==> config.mk <==
export PLATFORM = ihp-sg13g2
export DESIGN_NAME = switch_port_adapter
export DESIGN_NICKNAME = d
export VERILOG_FILES = /design/src/rtl/switch_port_adapter.sv
export SDC_FILE = /design/constraint.sdc
export NUM_CORES = 1
export LEC_CHECK = 0
export CAP_MARGIN = 20
export CORE_AREA = 20 20 155 158
export DETAILED_ROUTE_END_ITERATION = 7
export DIE_AREA = 0 0 175 178
export DONT_BUFFER_PORTS = 1
export HOLD_SLACK_MARGIN = 0.15
export SLEW_MARGIN = 5
export SYNTH_ARGS = -nofsm -noshare
export SYNTH_HDL_FRONTEND = slang
export SYNTH_SLANG_ARGS = --single-unit
==> constraint.sdc <==
create_clock -name clk_i -period 2.29 [get_ports clk_i]
set_input_delay 0.458 -clock clk_i [delete_from_list [all_inputs] [get_ports clk_i]]
set_output_delay 0.458 -clock clk_i [all_outputs]
set_load 0.01 [all_outputs]
==> src/rtl/switch_port_adapter.sv <==
// switch_port_adapter
//   Device-side endpoint for one port of the two-sided switch.
//   TX path: local writes (destination address + data) are queued in a FIFO
//   and offered to the switch one word at a time on validtx/acktx, with a
//   timeout that drops a word the switch never acknowledges.
//   RX path: words presented by the switch on validrx are captured into a
//   second FIFO (acknowledged on ackrx) and drained locally, show-ahead.
//
// Ports
//   clk_i, rst_ni        clock (rising edge), asynchronous active-low reset
//   wr_en_i/adr/dat      local push into the TX FIFO
//   tx_full_o/count_o    TX FIFO status
//   tx_ovf_o, tx_tmo_o   sticky: push dropped while full / word timed out
//   sw_validtx_o, sw_adr_o, sw_dat_o, sw_acktx_i   TX handshake to switch
//   sw_validrx_i, sw_dat_i, sw_ackrx_o             RX handshake from switch
//   rd_en_i, rd_valid_o, rd_dat_o, rx_count_o      local RX FIFO drain side
module switch_port_adapter #(
  parameter int AW_DEV  = 2,
  parameter int DW      = 4,
  parameter int DEPTH   = 2,
  parameter int TIMEOUT = 15
) (
  input  logic              clk_i,
  input  logic              rst_ni,
  input  logic              wr_en_i,
  input  logic [AW_DEV-1:0] wr_adr_i,
  input  logic [DW-1:0]     wr_dat_i,
  output logic              tx_full_o,
  output logic [DEPTH:0]    tx_count_o,
  output logic              tx_ovf_o,
  output logic              tx_tmo_o,
  output logic              sw_validtx_o,
  output logic [AW_DEV-1:0] sw_adr_o,
  output logic [DW-1:0]     sw_dat_o,
  input  logic              sw_acktx_i,
  input  logic              sw_validrx_i,
  input  logic [DW-1:0]     sw_dat_i,
  output logic              sw_ackrx_o,
  input  logic              rd_en_i,
  output logic              rd_valid_o,
  output logic [DW-1:0]     rd_dat_o,
  output logic [DEPTH:0]    rx_count_o
);

  localparam int unsigned WORDS = 1 << DEPTH;
  localparam logic [DEPTH:0] FIFO_WORDS = {1'b1, {DEPTH{1'b0}}};
  localparam int TW = (TIMEOUT > 1) ? $clog2(TIMEOUT) : 1;
  localparam logic [TW-1:0] TMO_LAST = TW'((TIMEOUT > 0) ? TIMEOUT - 1 : 0);

  typedef enum logic {TX_IDLE, TX_REQ} tx_state_t;
  typedef enum logic [1:0] {RX_IDLE, RX_ACK, RX_GAP} rx_state_t;

  // ---------------------------------------------------------------- TX FIFO
  logic [AW_DEV+DW-1:0] tx_mem [WORDS];
  logic [DEPTH-1:0]     tx_wptr, tx_rptr;
  logic [DEPTH:0]       tx_count;
  logic                 tx_full, tx_empty, tx_push, tx_pop;
  logic [AW_DEV+DW-1:0] tx_head;

  assign tx_full  = (tx_count == FIFO_WORDS);
  assign tx_empty = (tx_count == '0);
  assign tx_push  = wr_en_i && !tx_full;
  assign tx_head  = tx_mem[tx_rptr];

  always_ff @(posedge clk_i or negedge rst_ni) begin
    if (!rst_ni) begin
      for (int unsigned i = 0; i < WORDS; i++) tx_mem[i] <= '0;
      tx_wptr  <= '0;
      tx_rptr  <= '0;
      tx_count <= '0;
      tx_ovf_o <= 1'b0;
    end else begin
      if (tx_push) begin
        tx_mem[tx_wptr] <= {wr_adr_i, wr_dat_i};
        tx_wptr         <= tx_wptr + DEPTH'(1);
      end
      if (tx_pop) tx_rptr <= tx_rptr + DEPTH'(1);
      case ({tx_push, tx_pop})
        2'b10:   tx_count <= tx_count + (DEPTH+1)'(1);
        2'b01:   tx_count <= tx_count - (DEPTH+1)'(1);
        default: tx_count <= tx_count;
      endcase
      if (wr_en_i && tx_full) tx_ovf_o <= 1'b1;
    end
  end

  // ---------------------------------------------------------------- TX FSM
  tx_state_t     tx_state_q, tx_state_d;
  logic          tx_load, tx_expire;
  logic [TW-1:0] tx_timer;

  always_ff @(posedge clk_i or negedge rst_ni) begin
    if (!rst_ni) tx_state_q <= TX_IDLE;
    else         tx_state_q <= tx_state_d;
  end

  always_comb begin
    tx_state_d = tx_state_q;
    tx_load    = 1'b0;
    tx_pop     = 1'b0;
    tx_expire  = 1'b0;
    case (tx_state_q)
      TX_IDLE: begin
        // Head is only copied here; it leaves the FIFO on ack or timeout.
        if (!tx_empty) begin
          tx_load    = 1'b1;
          tx_state_d = TX_REQ;
        end
      end
      TX_REQ: begin
        // Ack takes priority over expiry in the same cycle.
        if (sw_acktx_i) begin
          tx_pop     = 1'b1;
          tx_state_d = TX_IDLE;
        end else if (TIMEOUT > 0 && tx_timer == TMO_LAST) begin
          tx_pop     = 1'b1;
          tx_expire  = 1'b1;
          tx_state_d = TX_IDLE;
        end
      end
      default: tx_state_d = TX_IDLE;
    endcase
  end

  assign sw_validtx_o = (tx_state_q == TX_REQ);

  always_ff @(posedge clk_i or negedge rst_ni) begin
    if (!rst_ni) begin
      sw_adr_o <= '0;
      sw_dat_o <= '0;
      tx_timer <= '0;
      tx_tmo_o <= 1'b0;
    end else begin
      if (tx_load) begin
        sw_adr_o <= tx_head[AW_DEV+DW-1:DW];
        sw_dat_o <= tx_head[DW-1:0];
        tx_timer <= '0;
      end else if (tx_state_q == TX_REQ && tx_timer != '1) begin
        tx_timer <= tx_timer + TW'(1);
      end
      if (tx_expire) tx_tmo_o <= 1'b1;
    end
  end

  assign tx_full_o  = tx_full;
  assign tx_count_o = tx_count;

  // ---------------------------------------------------------------- RX FIFO
  logic [DW-1:0]    rx_mem [WORDS];
  logic [DEPTH-1:0] rx_wptr, rx_rptr;
  logic [DEPTH:0]   rx_count;
  logic             rx_full, rx_empty, rx_push, rx_pop;

  assign rx_full  = (rx_count == FIFO_WORDS);
  assign rx_empty = (rx_count == '0);
  assign rx_pop   = rd_en_i && !rx_empty;

  always_ff @(posedge clk_i or negedge rst_ni) begin
    if (!rst_ni) begin
      for (int unsigned i = 0; i < WORDS; i++) rx_mem[i] <= '0;
      rx_wptr  <= '0;
      rx_rptr  <= '0;
      rx_count <= '0;
    end else begin
      if (rx_push) begin
        rx_mem[rx_wptr] <= sw_dat_i;
        rx_wptr         <= rx_wptr + DEPTH'(1);
      end
      if (rx_pop) rx_rptr <= rx_rptr + DEPTH'(1);
      case ({rx_push, rx_pop})
        2'b10:   rx_count <= rx_count + (DEPTH+1)'(1);
        2'b01:   rx_count <= rx_count - (DEPTH+1)'(1);
        default: rx_count <= rx_count;
      endcase
    end
  end

  // ---------------------------------------------------------------- RX FSM
  rx_state_t rx_state_q, rx_state_d;

  always_ff @(posedge clk_i or negedge rst_ni) begin
    if (!rst_ni) rx_state_q <= RX_IDLE;
    else         rx_state_q <= rx_state_d;
  end

  always_comb begin
    rx_state_d = rx_state_q;
    rx_push    = 1'b0;
    case (rx_state_q)
      RX_IDLE: begin
        // A full FIFO simply withholds the ack; the switch keeps offering.
        if (sw_validrx_i && !rx_full) begin
          rx_push    = 1'b1;
          rx_state_d = RX_ACK;
        end
      end
      RX_ACK:  rx_state_d = RX_GAP;
      // Switch is still retracting validrx here, so it is not sampled.
      RX_GAP:  rx_state_d = RX_IDLE;
      default: rx_state_d = RX_IDLE;
    endcase
  end

  assign sw_ackrx_o = (rx_state_q == RX_ACK);
  assign rd_valid_o = !rx_empty;
  assign rd_dat_o   = rx_mem[rx_rptr];
  assign rx_count_o = rx_count;

endmodule

# Word-level counts from Yosys, hierarchy flattened
# Index checks and enable logic that the tools add are counted.
dict set report op_classes {
  magnitude_cmp 6
  bitwise 5
  reduce_logical 16
  n_mux 30
  add_sub_neg 9
  eq_ne 10
}
# operator n
set ops {}
lappend ops {{$bwmux W24} 1}
lappend ops {{$mux W4} 5}
lappend ops {{$mux W6} 3}
lappend ops {{$bwmux W16} 1}
lappend ops {{$bmux W6 S2} 1}
lappend ops {{$demux W6 S2} 1}
lappend ops {{$ge A3 B3 Y1 const B} 4}
lappend ops {{$not A2 Y3} 4}
lappend ops {{$pmux W3 S2} 2}
lappend ops {{$mux W1} 11}
lappend ops {{$add A2 B1 Y2 const B} 4}
lappend ops {{$bmux W4 S2} 1}
lappend ops {{$demux W4 S2} 1}
lappend ops {{$logic_and A1 B1 Y1} 7}
lappend ops {{$add A3 B1 Y3 const B} 2}
lappend ops {{$eq A2 B1 Y1 const B} 3}
lappend ops {{$eq A3 B3 Y1 const B} 2}
lappend ops {{$logic_not A3 Y1} 2}
lappend ops {{$lt A3 B1 Y1 const B} 2}
lappend ops {{$reduce_bool A2 Y1} 3}
lappend ops {{$sub A3 B1 Y3 const B} 2}
lappend ops {{$add A4 B1 Y4 const B} 1}
lappend ops {{$eq A2 B2 Y1 const B} 2}
lappend ops {{$eq A4 B4 Y1 const B} 1}
lappend ops {{8 further kinds} 10}
dict set report totals {
  reg_bits 69
}

# Depth between registers and ports, before layout
dict set report depth {
  depth_word 7
  depth_mapped 7
  ltp_nobuf 5
}

# Worst setup path after synthesis
# No wires, ideal clock.
dict set report synth_timing {
  kind {input to register}
  from {in sw_validrx_i}
  to {reg rx_mem[12] in the netlist's numbering}
  setup_slack_ps 1151
  cell_stages 4
  arrival_ps 1021
  cell_sequence {nand2_2 nor2_2 nand3b_1 mux2_1}
}
dict set report synth_between {
  elab_chain_len 3
}
# item line_no
set synth_lines {}
lappend synth_lines {{start, declared} 36} ;# input logic sw_validrx_i,
lappend synth_lines {{$logic_and A1 B1 Y1} 192} ;# if (sw_validrx_i && !rx_full) begin
lappend synth_lines {{$mux W1} 192}
lappend synth_lines {{$mux W1} 189} ;# case (rx_state_q)
lappend synth_lines {{end signal, assigned by index} 166} ;# rx_mem[rx_wptr] <= sw_dat_i;
lappend synth_lines {{end, declared} 149} ;# logic [DW-1:0] rx_mem [WORDS];
# No other way between the ends.
# A chain may end at the register's enable or synchronous reset.

# Worst setup path after layout
dict set report layout_timing {
  from {reg rx_rptr[0]}
  to {out rd_dat_o[3]}
}
dict set report layout_between {
  elab_chain_len 4
}
# item line_no
set layout_lines {}
lappend layout_lines {{start, declared} 150} ;# logic [DEPTH-1:0] rx_wptr, rx_rptr;
lappend layout_lines {{start signal, assigned} 169} ;# if (rx_pop) rx_rptr <= rx_rptr + DEPTH'(1);
lappend layout_lines {{$not A2 Y3 (not written as such)} 206} ;# assign rd_dat_o = rx_mem[rx_rptr];
lappend layout_lines {{$bmux W4 S2} 206}
lappend layout_lines {{$mux W4 (not written as such) (2 in series)} 206}
lappend layout_lines {{end, declared} 41} ;# output logic [DW-1:0] rd_dat_o,
# No other way between the ends. The select of a mux whose other input is x is not followed.

==> results.sh <==
export IMPL_cts_tree="done"
export IMPL_drive_gt1_share_pct=9.45
export IMPL_synth_top_area_cell="dfrbpq_1"
export IMPL_path_cells="mux4_1"
export IMPL_grt_util_all_layers_pct=3.87
export IMPL_critPathSlowestCell="dfrbpq_1"
export IMPL_top_layer="Metal4"
export IMPL_p_leak_nw=773
export IMPL_grt_pass1_vias=1941
export IMPL_max_freq_mhz=673
export IMPL_place_hpwl_um=5800
export IMPL_holdWs_ns=0.225
export IMPL_grt_pass1_wl_um=13100
export IMPL_violations="fanout limit"
export IMPL_critPathBufInv=0
export IMPL_synth_common_cells="dfrbpq_1, mux2_1, mux4_1"
export IMPL_wl_metal3_um=4030
export IMPL_viasPerCell=6.90
export IMPL_die_area_um2=31200
export IMPL_die_x_um=175
export IMPL_fp_row_count=35
export IMPL_crit_path_max_fanout=6
export IMPL_min_path_type="in2async"
export IMPL_diodes=0
export IMPL_finalWeightedCongestion=0.476
export IMPL_grt_start_max_net_pins=70
export IMPL_cp_num_cells=1
export IMPL_final_cell_count_no_fill=254
export IMPL_netlist_area_leader_share_pct=59.7
export IMPL_cts_clk_slew_worst_paths_ns=0.03
export IMPL_drv_fanout=1
export IMPL_yosysSeqAreaShare_pct=59.7
export IMPL_rsz0062_at_grt="false"
export IMPL_synth_fp_nets=246
export IMPL_clock_latency_ns=0.33
export IMPL_cts_max_path_buffers=2
export IMPL_layout_min_cycle_time_ns=1.49
export IMPL_ys_types=31
export IMPL_ir_drop_mv=8.51
export IMPL_cts_setup_buffers=0
export IMPL_wl_per_cell_um=33.5
export IMPL_p_per_area_nw_per_um2=769
export IMPL_htree_levels=4
export IMPL_tns_ns=0
export IMPL_well_tap_count=0
export IMPL_cts_buffers=17
export IMPL_ys_seq_elements=69
export IMPL_slew_headroom_pct=82.2
export IMPL_avgSynthCellArea_um2=24.6
export IMPL_die_h_um=178
export IMPL_ff2ff_path_depth=4
export IMPL_clkSinkCount=69
export IMPL_vias=1753
export IMPL_wl_metal4_um=35
export IMPL_grt_overflow=0
export IMPL_synthFlopType="dfrbpq_1"
export IMPL_wl_um=8520
export IMPL_timing_max_cap_violations=0
export IMPL_skew_ns=0.00329
export IMPL_core_area_um2=17800
export IMPL_syn_area_um2=5660
export IMPL_setup_ws_ns=0.804
export IMPL_critPathRequiredTime_ns=1.83
export IMPL_pre_cts_ws_ns=0.888
export IMPL_dr_pass1_iters=4
export IMPL_setup_viol=0
export IMPL_io_pins=38
export IMPL_portBuffers=0
export IMPL_end_kind="output port"
export IMPL_setup_worst_path_start_class="register"
export IMPL_initialDrtViolationCount=68
export IMPL_synth_cells=230
export IMPL_initial_core_util_pct=31.9
export IMPL_crit_type="reg2out"
export IMPL_antenna_left=0
export IMPL_syn_to_final_growth_pct=6.73
export IMPL_holdBufCountCts=0
export IMPL_yosysMostFrequentCell="dfrbpq_1"
export IMPL_critical_path_arrival_ns=1.03
export IMPL_metal2Wirelength_um=4460
export IMPL_fin_nets=261
export IMPL_cts_resized=0
export IMPL_ys_warn_count=1
export IMPL_drc_errors=0
export IMPL_slew_viol_final=0
export IMPL_status="finished with violations"
export IMPL_finalHoldViolCount=0
export IMPL_antenna_found_initial=0
export IMPL_slowest_delay_ns=0.35
export IMPL_synth_area_top_cells="dfrbpq_1, mux2_1, mux4_1"
export IMPL_min_period_over_period_pct=64.9
export IMPL_clk_root_buffer_cell="buf_4"
export IMPL_worst_pin_slew_ns=0.446
export IMPL_cp_top_family="flip-flops"
export IMPL_dp_cells=226
## cell families after synthesis
family                 Yosys count  share of synthesized area (%)
buffers and inverters           18                           2.75
flip-flops                      69                           59.7
XOR/XNOR                        11                           2.82
AND/OR/NAND/NOR                 55                           9.22
multiplexers                    57                           21.8
AO/OA/AOI/OAI                   20                           3.75
## report_power, final
group / internal (W) / switching, W
Sequential: 0.00243 / 0.000341
Combinational: 0.000657 / 0.000340
Clock: 0.000540 / 0.000338
Total: 0.00363 / 0.00102
## per-layer routing
| layer | GRT usage, % | up-vias |
|---|---|---|
| Metal1 | - | 928 |
| Metal5 | 0 | - |
| Metal4 | 0 | 0 |
| Metal2 | 9.11 | 816 |
| Metal3 | 6.65 | 9 |
## flip-flops by register name, indices dropped and copies added (netlist names)
| register | flops |
|---|---|
| rx_count_o | 3 |
| rx_mem | 16 |
| rx_rptr | 2 |
| rx_state_q | 2 |
| rx_wptr | 2 |
| sw_adr_o | 2 |
| sw_dat_o | 4 |
| sw_validtx_o | 1 |
| tx_count_o | 3 |
| tx_mem | 24 |
| tx_ovf_o | 1 |
| tx_rptr | 2 |
| tx_timer | 4 |
| tx_tmo_o | 1 |
| tx_wptr | 2 |
## area by class of cell
type	count	area, um2
Timing Repair Buffer	5	36.3
Sequential cell	69	3380
Fill cell	1096	11700
Clock buffer	17	392
Clock inverter	11	59.9
Multi-Input combinational cell	143	2130
Inverter	9	49.0
## through the flow
| step | util, % | area (um2) | total power (W) |
|---|---|---|---|
| global route | 34.0 | 6050 | 0.00488 |
| finish | 34.0 | 6050 | 0.00465 |
| global placement | 31.5 | 5590 | 0.00379 |
| detailed placement | 31.5 | 5590 | 0.00382 |
| floorplan | - | 5660 | 0.00361 |
| CTS | 34.0 | 6050 | 0.00471 |
## worst register-to-register path, delay by kind of cell (launching register included)
kind | cells | stage delay, ns
compound gates | 1 | 0.38
flops | 1 | 0.26
mux | 1 | 0.22
simple gates | 2 | 0.44
## cells in the final DEF (no fill, tap or decap), drive strengths merged
cell type / netlist / routed
a21o: 2 / 2
a21oi: 7 / 7
a221oi: 3 / 3
a22oi: 1 / 1
and2: 3 / 3
and3: 2 / 2
and4: 1 / 1
buf: 9 / 22
dfrbpq: 69 / 69
inv: 9 / 20
mux2: 47 / 47
mux4: 10 / 10
nand2: 9 / 9
nand2b: 3 / 3
nand3: 7 / 7
nand3b: 2 / 2
nor2: 9 / 9
nor2b: 7 / 7
nor3: 10 / 10
o21ai: 7 / 7
or2: 1 / 1
or3: 1 / 1
xnor2: 8 / 8
xor2: 3 / 3
## final timing paths
path,from,end,slack (ns)
worst min register to register,rx_state_q[1],rx_state_q[1],0.27
worst min-delay path,rst_ni,rx_mem[1],0.23
worst max register to register,tx_count_o[2],tx_mem[1],0.89
max in group asynchronous,rst_ni,tx_timer[2],2.02
min in group clk_i,rd_en_i,rx_rptr[1],0.25
worst max-delay path,rx_rptr[0],rd_dat_o[3],0.80
Power figures use the tool's default switching activity.
